$ cat src/rtl/mesi_cmd_sequencer.sv
// Trace command sequencer: buffers {code, hit} pairs in a small FIFO and decodes them
// in order into MESI event codes, clear/print strobes, or a sticky illegal-code flag.
module mesi_cmd_sequencer #(
   parameter int FIFO_DEPTH = 4
) (
   input  logic        clk,
   input  logic        reset,
   input  logic        cmd_valid,
   output logic        cmd_ready,
   input  logic [3:0]  cmd_code,
   input  logic        cmd_hit,
   output logic [2:0]  inbits,
   output logic        inbits_valid,
   input  logic        inbits_ready,
   output logic        clear_pulse,
   output logic        print_pulse,
   output logic        err_cmd,
   output logic [15:0] evt_count
);

   localparam int AW = $clog2(FIFO_DEPTH);

   typedef enum logic {
      ST_EMPTY,
      ST_HOLD
   } state_t;

   typedef struct packed {
      logic [3:0] code;
      logic       hit;
   } cmd_t;

   cmd_t        fifo_mem [FIFO_DEPTH];
   logic [AW:0] wr_ptr_q, wr_ptr_d;
   logic [AW:0] rd_ptr_q, rd_ptr_d;
   state_t      state_q, state_d;
   logic [2:0]  inbits_q, inbits_d;
   logic        clear_pulse_q, clear_pulse_d;
   logic        print_pulse_q, print_pulse_d;
   logic        err_cmd_q, err_cmd_d;
   logic [15:0] evt_count_q, evt_count_d;

   logic fifo_full, fifo_empty, push, pop, out_hs, out_free;
   cmd_t head;
   logic       head_is_event, head_is_clear, head_is_print, head_is_illegal;
   logic [2:0] head_evt;

   // Extra MSB on each pointer separates full (MSBs differ) from empty (all equal).
   assign fifo_empty = (wr_ptr_q == rd_ptr_q);
   assign fifo_full  = (wr_ptr_q[AW] != rd_ptr_q[AW]) &&
                       (wr_ptr_q[AW-1:0] == rd_ptr_q[AW-1:0]);

   assign cmd_ready    = !fifo_full && !reset;
   assign push         = cmd_valid && cmd_ready;
   assign inbits_valid = (state_q == ST_HOLD);
   assign out_hs       = inbits_valid && inbits_ready;
   assign out_free     = (state_q == ST_EMPTY) || out_hs;
   assign pop          = !fifo_empty && out_free;
   assign head         = fifo_mem[rd_ptr_q[AW-1:0]];

   always_comb begin
      head_is_event   = 1'b0;
      head_is_clear   = 1'b0;
      head_is_print   = 1'b0;
      head_is_illegal = 1'b0;
      head_evt        = 3'b000;
      case (head.code)
         4'd0, 4'd2: begin head_is_event = 1'b1; head_evt = head.hit ? 3'b000 : 3'b001; end
         4'd1:       begin head_is_event = 1'b1; head_evt = head.hit ? 3'b010 : 3'b011; end
         4'd3:       begin head_is_event = 1'b1; head_evt = 3'b100; end
         4'd4:       begin head_is_event = 1'b1; head_evt = 3'b101; end
         4'd5:       begin head_is_event = 1'b1; head_evt = 3'b110; end
         4'd6:       begin head_is_event = 1'b1; head_evt = 3'b111; end
         4'd8:       head_is_clear   = 1'b1;
         4'd9:       head_is_print   = 1'b1;
         default:    head_is_illegal = 1'b1;
      endcase
   end

   // NOTE: every output of a combinational block gets a default first so no path infers a latch.
   always_comb begin
      wr_ptr_d      = push ? wr_ptr_q + (AW+1)'(1) : wr_ptr_q;
      rd_ptr_d      = pop  ? rd_ptr_q + (AW+1)'(1) : rd_ptr_q;
      state_d       = state_q;
      inbits_d      = inbits_q;
      clear_pulse_d = pop && head_is_clear;
      print_pulse_d = pop && head_is_print;
      err_cmd_d     = err_cmd_q || (pop && head_is_illegal);
      evt_count_d   = out_hs ? evt_count_q + 16'd1 : evt_count_q;
      if (out_hs) begin
         state_d = ST_EMPTY;
      end
      // A new event popping on the handshake edge keeps the stage in HOLD back to back.
      if (pop && head_is_event) begin
         state_d  = ST_HOLD;
         inbits_d = head_evt;
      end
   end

   // NOTE: state uses non-blocking assignments so every flop samples pre-edge values.
   always_ff @(posedge clk or posedge reset) begin
      if (reset) begin
         wr_ptr_q      <= '0;
         rd_ptr_q      <= '0;
         state_q       <= ST_EMPTY;
         inbits_q      <= 3'b000;
         clear_pulse_q <= 1'b0;
         print_pulse_q <= 1'b0;
         err_cmd_q     <= 1'b0;
         evt_count_q   <= 16'd0;
      end else begin
         wr_ptr_q      <= wr_ptr_d;
         rd_ptr_q      <= rd_ptr_d;
         state_q       <= state_d;
         inbits_q      <= inbits_d;
         clear_pulse_q <= clear_pulse_d;
         print_pulse_q <= print_pulse_d;
         err_cmd_q     <= err_cmd_d;
         evt_count_q   <= evt_count_d;
      end
   end

   // NOTE: storage is left unreset; the pointers alone decide which entries are valid.
   always_ff @(posedge clk) begin
      if (push) begin
         fifo_mem[wr_ptr_q[AW-1:0]] <= '{code: cmd_code, hit: cmd_hit};
      end
   end

   assign inbits      = inbits_q;
   assign clear_pulse = clear_pulse_q;
   assign print_pulse = print_pulse_q;
   assign err_cmd     = err_cmd_q;
   assign evt_count   = evt_count_q;

endmodule

$ cat config.mk
export PLATFORM = asap7
export DESIGN_NAME = mesi_cmd_sequencer
export DESIGN_NICKNAME = d
export VERILOG_FILES = /design/src/rtl/mesi_cmd_sequencer.sv
export SDC_FILE = /design/constraint.sdc
export NUM_CORES = 1
export LEC_CHECK = 0
export BUFFER_PORTS_ARGS = -buffer_cell BUFx2_ASAP7_75t_R
export CAP_MARGIN = 30
export CORE_AREA = 1 1 8.3 12.1
export CORNER = WC
export DETAILED_ROUTE_END_ITERATION = 12
export DIE_AREA = 0 0 9.3 13.1
export PLACE_DENSITY = 0.77
export RECOVER_POWER = 25
export SYNTH_ARGS = -nofsm -noshare
export SYNTH_HDL_FRONTEND = slang
export SYNTH_SLANG_ARGS = --single-unit
$ cat constraint.sdc
# times in ps, capacitances in fF
create_clock -name clk -period 455 [get_ports clk]
set_input_delay 136.5 -clock clk [delete_from_list [all_inputs] [get_ports clk]]
set_output_delay 136.5 -clock clk [all_outputs]
set_load 2 [all_outputs]
=== Word-level counts from Yosys, hierarchy flattened ===
Memory sizes are Yosys's and may differ from the RTL's.
Index checks and enable logic that the tools add are counted.

* Bits in registers: 29
* RAM bits: 20
* Input bits: 9
* Output and inout port bits: 24
* Logic and storage cells: 54
* Memories: 1

* Add/sub/neg operators: 3
* Equality and inequality tests: 11
* Multiplexer cells: 11
* Bitwise operators: 1
* Reduce and logical (&&, ||, !) cells: 19

{| class="wikitable"
|+ Memory list
! name !! words !! bits a word !! rd ports !! clocked after Yosys merged registers in !! wr ports !! RTL line !! RTL
|-
| fifo_mem || 4 || 5 || 1 || 0 || 1 || 33 || <nowiki>cmd_t fifo_mem [FIFO_DEPTH];</nowiki>
|}

{| class="wikitable"
|+ Operator list
! operator !! number
|-
| 3-bit one-hot mux with 6 select lines || 1
|-
| 16-bit by 1-bit adder with 16-bit output, second input constant || 1
|-
| 4-bit by 3-bit == test with 1-bit output, second input constant || 3
|-
| 1-bit two-way mux || 10
|-
| 1-bit logical AND || 9
|-
| 9-bit OR reduction || 1
|-
| 4-bit by 2-bit == test with 1-bit output, second input constant || 2
|-
| 4-bit == test, second input constant || 2
|-
| 7-bit OR reduction || 1
|-
| 3-bit by 1-bit adder with 3-bit output, second input constant || 2
|-
| 4-bit by 1-bit == test with 1-bit output, second input constant || 1
|-
| 4-bit zero test || 1
|-
| 3-bit == test || 1
|-
| 1-bit zero test || 3
|-
| 2-bit == test || 1
|-
| 1-bit logical OR || 2
|-
| 2-bit nonzero test || 1
|-
| 2-bit OR reduction || 1
|-
| 1-bit inequality test || 1
|-
| 1-bit NOT || 1
|}

=== Logic depth before layout (Yosys ltp) ===
Gate-level depths: netlist of the first run.

* Word-level depth: 7
* Gate-level depth with buffers: 7

=== Worst setup path before layout of the first run ===
OpenSTA, ideal clock, no wires.

* Kind: input to register
* From: in inbits_ready
* To: reg evt_count_q[15], in the netlist evt_count[15]
* Data arrival time: 396.0 ps
* Path slack: 21.0 ps
* Stages on the path: 5
* Cells stage by stage: INVx1 > OR4x1 > OR4x1 > OR4x1 > XNOR2x1

* Word-level cells in the longest chain between the ends: 1

{| class="wikitable"
|+ RTL lines
! item !! RTL line !! RTL
|-
| start, declared || 14 || <nowiki>input logic inbits_ready,</nowiki>
|-
| 1-bit logical AND || 56 || <nowiki>assign out_hs = inbits_valid && inbits_ready;</nowiki>
|-
| end signal, assigned || 119 || <nowiki>evt_count_q <= evt_count_d;</nowiki>
|-
| end, declared || 41 || <nowiki>logic [15:0] evt_count_q, evt_count_d;</nowiki>
|}

Every way passes these cells.
A chain may end at the register's enable or synchronous reset.

=== Final worst setup path of the first run ===
* From: reg rd_ptr_q[2]
* To: out cmd_ready

* Word-level cells in the longest chain between the ends: 4

{| class="wikitable"
|+ RTL lines
! item !! RTL line !! RTL
|-
| start, declared || 35 || <nowiki>logic [AW:0] rd_ptr_q, rd_ptr_d;</nowiki>
|-
| start signal, assigned || 113 || <nowiki>rd_ptr_q <= rd_ptr_d;</nowiki>
|-
| 1-bit inequality test || 50 || <nowiki>assign fifo_full = (wr_ptr_q[AW] != rd_ptr_q[AW]) &&</nowiki>
|-
| 1-bit logical AND || 50 ||
|-
| 1-bit zero test || 53 || <nowiki>assign cmd_ready = !fifo_full && !reset;</nowiki>
|-
| 1-bit logical AND || 53 ||
|-
| end, declared || 9 || <nowiki>output logic cmd_ready,</nowiki>
|}

Every way passes these cells.

==> flow_metrics.py, run 1 <==
metrics = {
    "detailed_routing": {
        "drt_pre_antenna_iters": 3,
        "antenna_violating_nets_post_route": 0,
        "wl_um": 561,
        "detail_route.wl_per_cell_um": 1.42,
        "wl_m2_um": 203,
        "remaining_drc_errors": 0,
        "detailroute.wirelength.m3_um": 309,
        "dr_total_vias": 2190,
        "post_drt_via_cell_ratio": 5.56,
        "m4RoutedLength_um": 31,
        "drt_iter0_markers": 39,
    },
    "worst_setup_path": {
        "worst-path-max-fanout": 2,
        "cp.arrival_ps": 328,
        "worst_ep_required_time_ps": 319,
        "regToRegSetupSlack_ps": 11,
        "critPathKind": "reg2out",
        "critPathCaptureType": "output port",
        "critPathLaunchType": "flip-flop",
    },
    "floorplanning": {
        "chipHeight_um": 13.1,
        "io_pins": 33,
        "rows": 40,
        "core_region_area_um2": 78.1,
        "dieArea_um2": 122,
        "die-width_um": 9.30,
        "initial_core_util_pct": 44.1,
    },
    "synthesis": {
        "yosys_most_used_dff": "DFFASRHQNx1_ASAP7_75t_R",
        "ys_seq_elements": 49,
        "number_of_distinct_standard_cells_referenced_by_the_synthesized_netlist": 29,
        "netlist.top_cell.by_area": "DFFASRHQNx1_ASAP7_75t_R",
        "syn_avg_cell_area_um2": 0.144,
        "synth_top_area_share_pct": 31.9,
        "mappedNetlistArea_um2": 34.5,
        "ys_async_sr_fraction_pct": 59.2,
        "synth_cells": 239,
        "seq_area_frac_synth_pct": 48.8,
        "ys_top_cells_by_area": "DFFASRHQNx1_ASAP7_75t_R (32%), DFFHQNx1_ASAP7_75t_R (17%), NAND2x1_ASAP7_75t_R (7.6%), OA21x2_ASAP7_75t_R (7.4%), INVx1_ASAP7_75t_R (5.3%)",
        "yosysWarningCount": 1,
    },
    "power_and_ir_drop": {
        "power.net_switching_w": 0.000186,
        "powerDensity_nw_per_um2": 12700,
        "seq_power_share_pct": 37.2,
        "intPower_w": 0.000347,
        "p_leak_nw": 381,
        "max-vdd-ir-drop_mv": 2.99,
        "comb_power_share_pct": 50.7,
        "power_frac_clock_pct": 12.1,
        "switching_share_pct": 34.9,
        "post-layout-total-power_w": 0.000534,
    },
    "timing": {
        "fin_worst_skew_ps": 6.36,
        "worst_hold_slack_across_all_endpoints_ps": 85.6,
        "finalSetupViolations": 1,
        "post-route-period-util_pct": 102,
        "report.final.slew_viol_count": 0,
        "slew_headroom_pct": 39.9,
        "setup_slack_ps": -9.08,
        "min_period_ps": 464,
        "final_hold_viol_count": 0,
        "grt_setup_unrepaired": "true",
        "fmax_ghz": 2.15,
        "max_slew.worst_pin.slew_ps": 192,
    },
    "global_routing": {
        "via_count_of_the_first_global_routing_pass": 2141,
        "grt_max_degree": 30,
        "global_route_congestion_overflow_total": 0,
        "groute.usage.overall_pct": 6.01,
        "grt_first_pass_wirelength_um": 947,
    },
    "clock_tree": {
        "clock_pin_transition_on_the_worst_setup_and_hold_timing_paths_ps": 41,
        "cts_hold_buf": 0,
        "tritoncts": "done",
        "clock-sinks": 49,
        "cts.root.buffer_cell": "BUFx4_ASAP7_75t_R",
        "clock_latency_ps": 83,
        "cts.htree.levels": 2,
        "cts_made_buffers": 5,
        "clock_tree.buffer_depth": 2,
    },
    "placement": {
        "buffer_ports.inserted": 32,
        "place_congestion": 0.559,
        "placed_cell_area_um2": 40.6,
        "hpwl_um": 441,
    },
    "layout": {
        "final.fill_count": 414,
        "areaGrowthSynthToFinish_pct": 21.9,
        "post_route_cells_drive_above_1_share_pct": 39.5,
        "antenna_cells": 0,
        "final_area_um2": 42.0,
        "net_total_in_the_final_layout": 322,
    },
    "hold_path": {
        "hold_class": "reg2reg",
    },
    "status": {
        "failing_checks": "setup timing",
        "run_status": "complete, but fails checks",
    },
    "job": {
        "max_cap_violations": 0,
    },
}
-- through the flow --
| step | setup WS (ps) | TNS [ps] | instances | util (%) |
|---|---|---|---|---|
| 3_5_place_dp | 8.54 | 0 | 382 | 52.0 |
| 4_1_cts | -7.67 | -7.67 | 394 | 53.8 |
| 3_3_place_gp | 14.3 | 0 | 382 | 52.0 |
| 6_report | -9.08 | -9.08 | 394 | 53.8 |
| 5_1_grt | -17.2 | -17.2 | 394 | 53.8 |
| 2_1_floorplan | 21.0 | 0 | 267 | - |
-- sequential cells by signal, summed over array words and instances, names as in the netlist --
register,count
wr_ptr_q,3
print_pulse,1
evt_count,16
inbits_valid,1
inbits,3
clear_pulse,1
err_cmd,1
fifo_mem,20
rd_ptr_q,3
-- power groups by stage --
stage          combinational, W  clock [W]  sequential (W)
2_1_floorplan          0.000221          0        0.000202
3_3_place_gp           0.000260          0        0.000203
3_5_place_dp           0.000264          0        0.000204
4_1_cts                0.000272  0.0000651        0.000199
5_1_grt                0.000286  0.0000684        0.000202
6_report               0.000271  0.0000646        0.000198
-- Yosys cell counts (2+ instances only) --
library cell / instances
OR4x1_ASAP7_75t_R: 10
DFFHQNx1_ASAP7_75t_R: 20
NOR2x1_ASAP7_75t_R: 5
NAND2x1_ASAP7_75t_R: 30
OAI21x1_ASAP7_75t_R: 6
OR3x1_ASAP7_75t_R: 7
INVx1_ASAP7_75t_R: 42
XNOR2x1_ASAP7_75t_R: 4
AND2x2_ASAP7_75t_R: 8
XOR2x2_ASAP7_75t_R: 3
BUFx2_ASAP7_75t_R: 5
OR5x1_ASAP7_75t_R: 2
DFFASRHQNx1_ASAP7_75t_R: 29
OR2x2_ASAP7_75t_R: 7
AO21x1_ASAP7_75t_R: 2
XNOR2x2_ASAP7_75t_R: 11
AO31x2_ASAP7_75t_R: 2
OA211x2_ASAP7_75t_R: 10
OA21x2_ASAP7_75t_R: 25
BUFx3_ASAP7_75t_R: 2
-- what timing repair did --
action                     4_1_cts  5_1_grt
setup buffers                    4        0
setup endpoints to repair        1        1
pin swaps                        1        1
gates resized for setup          3        0
-- layer usage --
metal	global-route usage [%]	vias up	share of wire, %
M2	11.6	1216	36
M5	1.90	0	3.0
M6	0	0	0
M3	13.7	73	55
M4	1.94	16	5.5
M1	-	885	-
M7	0	-	0
-- final cells by class --
| cell class | instances | area, um2 | share of cell area, % |
|---|---|---|---|
| inverters | 42 | 1.87 | 4.44 |
| multi-input cells | 140 | 15.3 | 36.3 |
| tie cells | 29 | 1.27 | 3.02 |
| well taps | 80 | 2.33 | 5.55 |
| repair buffers | 46 | 3.44 | 8.18 |
| flip-flops and latches | 49 | 16.8 | 40.0 |
| clock buffers | 8 | 1.06 | 2.53 |
-- placed cells by master, fill, tap and decap left out, drive strengths merged --
| master | count |
|---|---|
| OR2 | 7 |
| AND4 | 1 |
| DFFHQN | 20 |
| XOR2 | 3 |
| AND3 | 1 |
| AND2 | 8 |
| OAI21 | 6 |
| NOR2 | 5 |
| OR4 | 10 |
| TIEHI | 29 |
| AO221 | 1 |
| AO31 | 2 |
| OA22 | 1 |
| NAND2 | 30 |
| AOI21 | 1 |
| DFFASRHQN | 29 |
| OR3 | 7 |
| AO22 | 1 |
| AO32 | 1 |
| AO21 | 2 |
| INV | 42 |
| AOI22 | 1 |
| OR5 | 2 |
| OA211 | 10 |
| OA21 | 25 |
| XNOR2 | 15 |
| BUF | 54 |
-- final timing paths --
kind | from | end | cells after the start
hold reg to reg | inbits[2] | inbits[2] | 1
hold / removal | inbits[2] | inbits[2] | 1
min in group asynchronous | reset | rd_ptr_q[2] | 2
setup / recovery | rd_ptr_q[2] | cmd_ready | 4
max in group asynchronous | reset | print_pulse | 2
setup reg to reg | rd_ptr_q[2] | wr_ptr_q[2] | 5
-- cells by family (layout without fill, tap and decap cells) --
family                 after synthesis  in the layout  share of synthesized area (%)
AO/OA/AOI/OAI                       51             51                           17.0
buffers and inverters               49             96                           6.89
flip-flops                          49             49                           48.8
AND/OR/NAND/NOR                     71             71                           18.6
XOR/XNOR                            18             18                           8.54
other                                1             29                          0.127
-- critical path: stages (launching register included) --
cell and delay (ps):
DFFASRHQNx1_ASAP7_75t_R 107, XOR2x2_ASAP7_75t_R 60, AO31x2_ASAP7_75t_R 36, INVx2_ASAP7_75t_R 15
BUFx6f_ASAP7_75t_R 26
No activity file was read; power rests on OpenSTA's default activity.
==> run 2, diff against run 1 <==
--- a/config.mk
+++ b/config.mk
@@ -5,12 +5,13 @@
 export SDC_FILE = /design/constraint.sdc
 export NUM_CORES = 1
 export LEC_CHECK = 0
+export ABC_AREA = 1
 export BUFFER_PORTS_ARGS = -buffer_cell BUFx2_ASAP7_75t_R
 export CAP_MARGIN = 30
-export CORE_AREA = 1 1 8.3 12.1
+export CORE_AREA = 1 1 14.7 8.1
 export CORNER = WC
 export DETAILED_ROUTE_END_ITERATION = 12
-export DIE_AREA = 0 0 9.3 13.1
+export DIE_AREA = 0 0 15.7 9.1
 export PLACE_DENSITY = 0.77
 export RECOVER_POWER = 25
 export SYNTH_ARGS = -nofsm -noshare
==> run 2 against run 1 <==
Against the previous run:
- largest power group unchanged
- sequential share of layout area down 4.9 points
- design area rose by 14%
- combinational power is 39% higher
- the flow still finishes with violations (setup timing)
- count of clock-buffer cells in the layout fell by 2
- non-clock buffer count grew 2
- setup slack lost 14 ps
- highest routed layer unchanged
- utilization shrank 3.8 points
- flip-flop and latch count is the same
- register-to-register slack about the same
- global-route usage increased by 0.83 points
==> flow_metrics.py, run 2 <==
metrics = {
    "layout": {
        "most_common_library_cell_in_the_layout_ignoring_fill_and_taps": "INVx1_ASAP7_75t_R",
        "areaGrowthSynthToFinish_pct": 15.4,
        "register_area_um2": 16.8,
        "multi_input_area_um2": 21.4,
        "fin_util_pct": 50.0,
        "final.fill_count": 461,
        "post_route_cells_drive_above_1_share_pct": 27.0,
        "final_cell_mix": "INVx1_ASAP7_75t_R (51), BUFx2_ASAP7_75t_R (44), NOR2x1_ASAP7_75t_R (37)",
        "net_total_in_the_final_layout": 401,
        "largest_reg_flops": 20,
        "antenna_cells": 0,
    },
    "global_routing": {
        "global_route_congestion_overflow_total": 0,
        "grt_max_degree": 30,
        "via_count_of_the_first_global_routing_pass": 2477,
        "grt_first_pass_wirelength_mm": 1.22,
        "groute.usage.overall_pct": 6.84,
    },
    "worst_setup_path": {
        "cp.arrival_ps": 341,
        "critPathKind": "reg2out",
        "worst_r2r_path_depth": 6,
        "crit_path_end": "cmd_ready",
        "worstPathCellList": "XOR2x2 > NOR2x2 > AOI21x1 > BUFx3",
        "critPathLaunchType": "flip-flop",
        "cp-startpoint": "wr_ptr_q[1]",
        "crit_slowest_cell": "DFFASRHQNx1_ASAP7_75t_R",
        "worst-path-max-fanout": 2,
        "critPathCaptureType": "output port",
        "regToRegEndpoint": "wr_ptr_q[2]",
        "worst_ep_required_time_ps": 319,
        "regToRegSetupSlack_ps": 12,
        "rr_startpoint": "wr_ptr_q[2]",
        "critical-path-max-stage-delay_ps": 104,
    },
    "timing": {
        "max_slew.worst_pin.slew_ps": 194,
        "grt_setup_unrepaired": "true",
        "setup_slack_ps": -22.8,
        "fmax_ghz": 2.09,
        "worst_hold_slack_across_all_endpoints_ps": 80.6,
        "finalSetupViolations": 1,
        "min_period_ps": 478,
        "post-route-period-util_pct": 105,
        "slew_headroom_pct": 39.3,
        "tns_ps": -22.8,
        "fin_worst_skew_ps": 6.92,
        "report.final.slew_viol_count": 0,
        "final_hold_viol_count": 0,
    },
    "synthesis": {
        "seq_area_frac_synth_pct": 40.5,
        "ys_top_cells_by_count": "INVx1_ASAP7_75t_R (53), NOR2x1_ASAP7_75t_R (40), NAND2x1_ASAP7_75t_R (34)",
        "synth_compound_gate_area_share_pct": 14.1,
        "number_of_distinct_standard_cells_referenced_by_the_synthesized_netlist": 27,
        "ys_async_sr_fraction_pct": 59.2,
        "synth-xor-area-share_pct": 8.14,
        "post-synth-top-count-cell": "INVx1_ASAP7_75t_R",
        "yosys_most_used_dff": "DFFASRHQNx1_ASAP7_75t_R",
        "syn_avg_cell_area_um2": 0.131,
        "synth_cells": 318,
        "mappedNetlistArea_um2": 41.6,
        "ys_seq_elements": 49,
        "synthesized_area_fraction_occupied_by_and_or_nand_nor_cells_pct": 28.7,
        "main_combinational_cell_family_by_area_after_synthesis": "simple AND/OR/NAND/NOR gates",
        "yosysWarningCount": 1,
        "synth-adder-area-share_pct": 0,
        "ys_top_cells_by_area": "DFFASRHQNx1_ASAP7_75t_R (26%), DFFHQNx1_ASAP7_75t_R (14%), NOR2x1_ASAP7_75t_R (8.4%), XOR2x2_ASAP7_75t_R (7.3%), NAND2x1_ASAP7_75t_R (7.2%)",
        "netlist.top_cell.by_area": "DFFASRHQNx1_ASAP7_75t_R",
        "synth_top_area_share_pct": 26.5,
    },
    "detailed_routing": {
        "dr_total_vias": 2751,
        "antenna_violating_nets_post_route": 0,
        "drt_pre_antenna_iters": 3,
        "wl_um": 738,
        "m4RoutedLength_um": 67,
        "remaining_drc_errors": 0,
        "post_drt_via_cell_ratio": 6.18,
        "wl_m2_um": 338,
        "detailroute.wirelength.m3_um": 307,
        "detail_route.wl_per_cell_um": 1.66,
        "drt_iter0_markers": 68,
    },
    "floorplanning": {
        "die-width_um": 15.7,
        "dieArea_um2": 143,
        "chipHeight_um": 9.10,
        "io_pins": 33,
        "rows": 26,
        "core_region_area_um2": 95.9,
        "initial_core_util_pct": 43.3,
    },
    "clock_tree": {
        "clock_pin_transition_on_the_worst_setup_and_hold_timing_paths_ps": 44,
        "clock_tree.buffer_depth": 2,
        "clock-sinks": 49,
        "cts.htree.levels": 2,
        "cts_made_buffers": 5,
        "cts.root.buffer_cell": "BUFx4_ASAP7_75t_R",
        "tritoncts": "done",
        "cts_hold_buf": 0,
        "clock_latency_ps": 86,
    },
    "power_and_ir_drop": {
        "max-vdd-ir-drop_mv": 3.68,
        "post-layout-total-power_w": 0.000627,
        "powerDensity_nw_per_um2": 13100,
        "p_leak_nw": 467,
    },
    "status": {
        "failing_checks": "setup timing",
        "run_status": "complete, but fails checks",
    },
    "job": {
        "max_cap_violations": 0,
    },
    "placement": {
        "hpwl_um": 601,
        "buffer_ports.inserted": 32,
        "detailedPlace.worstSlack_ps": -27.8,
        "place_congestion": 0.564,
    },
    "hold_path": {
        "hold_class": "reg2reg",
    },
}
## run 2: changes by cell type in the layout (fill, tap and decap cells not counted), moves of 9 or more
cell	previous run	this run
XNOR2x2_ASAP7_75t_R	11	1
NOR2x1_ASAP7_75t_R	5	37
OA211x2_ASAP7_75t_R	10	0
OR3x1_ASAP7_75t_R	7	21
OR4x1_ASAP7_75t_R	10	0
AOI21x1_ASAP7_75t_R	1	10
INVx1_ASAP7_75t_R	40	51
NAND2x2_ASAP7_75t_R	0	11
AO21x1_ASAP7_75t_R	2	24
XOR2x2_ASAP7_75t_R	3	19
OAI21x1_ASAP7_75t_R	6	20
OA21x2_ASAP7_75t_R	25	1
## run 2: how the worst min path moves through the flow
stage	from	end	slack, ps	depth (start not counted)
2_1_floorplan	err_cmd	err_cmd	78	1
4_1_cts	err_cmd	err_cmd	82	1
6_report	err_cmd	err_cmd	81	1
3_5_place_dp	err_cmd	err_cmd	83	1
3_3_place_gp	err_cmd	err_cmd	81	1
5_1_grt	inbits_ready	evt_count[14]	85	3
## run 2: repair_timing
item / CTS / global route
setup buffers: 2 / 4
resized for setup: 5 / 7
endpoints found under the setup margin: 23 / 21
pin swaps: 3 / 6
## run 2: routing by layer
metal / part of all wire (%) / global-route usage, %
M7: 0 / 0
M4: 9.1 / 1.98
M5: 3.4 / 2.22
M2: 46 / 18.2
M3: 42 / 11.1
M6: 0 / 0
## run 2: layout make-up
type | count | area share, %
Sequential cell | 49 | 35.1
Clock inverter | 2 | 0.365
Tap cell | 52 | 3.16
Timing Repair Buffer | 48 | 7.54
Tie cell | 29 | 2.64
Inverter | 55 | 5.32
Multi-Input combinational cell | 204 | 44.7
Clock buffer | 6 | 1.25
## run 2: where the power goes
part           switching [W]  internal (W)
Clock              0.0000331     0.0000200
Combinational       0.000215      0.000160
Sequential         0.0000323      0.000166
Total               0.000281      0.000346
## run 2: critical path, delay by kind of cell (launching register included)
family | cells | cell delay [ps]
AND/OR/NAND/NOR | 1 | 17
AO/OA/AOI/OAI | 1 | 30
XOR/XNOR | 1 | 64
buffers and inverters | 1 | 39
flip-flops | 1 | 104
## run 2: cell families (layout without fill, tap and decap cells)
family	count (synthesis)	after routing
simple gates	127	127
buf+inv	64	111
compound gates	56	56
flops	49	49
xor+xnor	21	21
other cells	1	29
## run 2: through the flow
step	cells	instance area, um2
floorplan	346	42.8
global placement	431	46.4
detailed placement	431	46.4
CTS	441	47.5
global route	445	48.0
finish	445	48.0
==> run 3, diff against run 2 <==
==> constraint.sdc (replaced) <==
# times in ps, capacitances in fF
create_clock -name clk -period 460 [get_ports clk]
set_input_delay 138 -clock clk [delete_from_list [all_inputs] [get_ports clk]]
set_output_delay 138 -clock clk [all_outputs]
set_load 2 [all_outputs]
==> run 3 against run 2 <==
Against the previous run:
- the run still ends with setup timing unresolved
- combinational power is 2% lower
- first-iteration DRC count is 12% lower
- setup slack better by 2.9 ps
- power is 1.3% lower
- hold slack worse by 1.3 ps
- utilization is 0.12 points lower
- sequential share of layout area is 0.085 points higher
- cell count is 0.45% lower
- via count is 0.91% higher
- wire length is 0.81% higher
- flip-flop and latch count stayed put
==> flow_metrics.py, run 3 (synthesis gave the netlist of run 2 again) <==
metrics = {
    "timing": {
        "max_slew.worst_pin.slew_ps": 193,
        "finalSetupViolations": 1,
        "report.final.slew_viol_count": 0,
        "min_period_ps": 480,
        "fin_worst_skew_ps": 6.77,
        "setup_slack_ps": -19.9,
        "post-route-period-util_pct": 104,
        "tns_ps": -19.9,
        "fmax_ghz": 2.08,
        "final_hold_viol_count": 0,
        "grt_setup_unrepaired": "true",
        "slew_headroom_pct": 39.8,
    },
    "worst_setup_path": {
        "cp.arrival_ps": 342,
        "crit_slowest_cell": "DFFASRHQNx1_ASAP7_75t_R",
        "worstPathCellList": "XOR2x2 > NOR2x2 > AOI21x1 > BUFx3",
        "critPathLaunchType": "flip-flop",
        "path_buf_inv": 1,
        "cp_top_family": "flip-flops",
        "critPathKind": "reg2out",
        "critical-path-max-stage-delay_ps": 104,
        "worst_ep_required_time_ps": 322,
        "critPathCaptureType": "output port",
        "worst-path-max-fanout": 2,
    },
    "job": {
        "max_cap_violations": 0,
    },
    "layout": {
        "antenna_cells": 0,
        "finish.cell_count_without_fillers": 443,
        "post_route_cells_drive_above_1_share_pct": 26.6,
        "net_total_in_the_final_layout": 399,
        "largest_reg_flops": 20,
        "final_cell_mix": "INVx1_ASAP7_75t_R (51), BUFx2_ASAP7_75t_R (43), NOR2x1_ASAP7_75t_R (37)",
        "areaGrowthSynthToFinish_pct": 15.2,
        "most_common_library_cell_in_the_layout_ignoring_fill_and_taps": "INVx1_ASAP7_75t_R",
    },
    "detailed_routing": {
        "antenna_violating_nets_post_route": 0,
        "remaining_drc_errors": 0,
        "wl_um": 744,
        "drt_iter0_markers": 60,
        "post_drt_via_cell_ratio": 6.27,
        "drt_pre_antenna_iters": 3,
        "detail_route.wl_per_cell_um": 1.68,
        "dr_total_vias": 2776,
    },
    "placement": {
        "place_congestion": 0.564,
        "place_inst": 431,
        "hpwl_um": 603,
        "buffer_ports.inserted": 32,
    },
    "clock_tree": {
        "clock_pin_transition_on_the_worst_setup_and_hold_timing_paths_ps": 42,
        "cts.htree.levels": 2,
        "clock_latency_ps": 85,
        "tritoncts": "done",
        "clock_tree.buffer_depth": 2,
        "cts.root.buffer_cell": "BUFx4_ASAP7_75t_R",
        "clock-sinks": 49,
        "cts_hold_buf": 0,
        "cts_made_buffers": 5,
    },
    "status": {
        "failing_checks": "setup timing",
        "run_status": "complete, but fails checks",
    },
    "global_routing": {
        "via_count_of_the_first_global_routing_pass": 2470,
        "grt_max_degree": 30,
        "grt_first_pass_wirelength_mm": 1.20,
        "global_route_congestion_overflow_total": 0,
        "groute.usage.overall_pct": 6.78,
    },
    "power_and_ir_drop": {
        "powerDensity_nw_per_um2": 12900,
        "p_leak_nw": 465,
        "max-vdd-ir-drop_mv": 3.55,
    },
    "floorplanning": {
        "initial_core_util_pct": 43.3,
        "core_region_area_um2": 95.9,
        "die-width_um": 15.7,
        "io_pins": 33,
        "dieArea_um2": 143,
        "chipHeight_um": 9.10,
        "rows": 26,
    },
    "hold_path": {
        "hold_class": "reg2reg",
    },
}
-- run 3: worst reg2reg max path, delay by kind of cell (launching register included) --
| kind | cells | stage delay [ps] |
|---|---|---|
| xor gates and xnor gates | 2 | 92 |
| DFF | 1 | 104 |
| AOI/OAI and AO/OA | 1 | 24 |
| and+or+nand+nor | 3 | 136 |
| buffers and inverters | 1 | 58 |
-- run 3: routing by layer --
layer  GRT usage [%]  vias to the layer above  wire, um
M7                 0                        -         0
M6                 0                        0         0
M5              2.25                        0        27
M4              1.76                       31        58
M3              11.0                      146       311
M2              18.2                     1507       347
M1                 -                     1092         -
-- run 3: power by group --
group          leakage [nW]  switching [W]  internal [W]
clock                  13.2      0.0000302     0.0000239
combinational           319       0.000212      0.000156
sequential              132      0.0000317      0.000165
-- run 3: path summary, 6_finish.rpt --
| check | start | end | slack [ps] | depth (start not counted) |
|---|---|---|---|---|
| max | rd_ptr_q[1] | cmd_ready | -20 | 4 |
| min | err_cmd | err_cmd | 79 | 1 |
| max reg2reg | wr_ptr_q[1] | wr_ptr_q[2] | 17 | 7 |
| min reg2reg | err_cmd | err_cmd | 79 | 1 |
| max in group asynchronous | reset | evt_count[15] | 312 | 2 |
| min in group asynchronous | reset | inbits_valid | 99 | 2 |
-- run 3: timing repair --
action	CTS	global route
endpoints found under the setup margin	23	19
gates resized for setup	4	6
pin swaps	3	3
setup buffers	2	2
-- run 3: final cells by class --
class,instances,area (um2)
Fill cell,472,48.1
Sequential cell,49,16.8
Multi-Input combinational cell,204,21.4
Clock buffer,8,0.816
Inverter,55,2.54
Timing Repair Buffer,46,3.47
Tap cell,52,1.52
Tie cell,29,1.27
-- run 3: through the flow --
| step | setup slack, ps | power [W] | instance area [um2] | utilization [%] | hold WS (ps) |
|---|---|---|---|---|---|
| after floorplan | 41.5 | 0.000501 | 42.8 | - | 77.9 |
| after global placement | -9.58 | 0.000546 | 46.4 | 48.4 | 81.4 |
| after detailed placement | -22.6 | 0.000552 | 46.4 | 48.4 | 81.5 |
| after CTS | -23.3 | 0.000612 | 47.5 | 49.5 | 80.7 |
| after global routing | -33.8 | 0.000644 | 47.9 | 49.9 | 84.6 |
| final | -19.9 | 0.000619 | 47.9 | 49.9 | 79.3 |
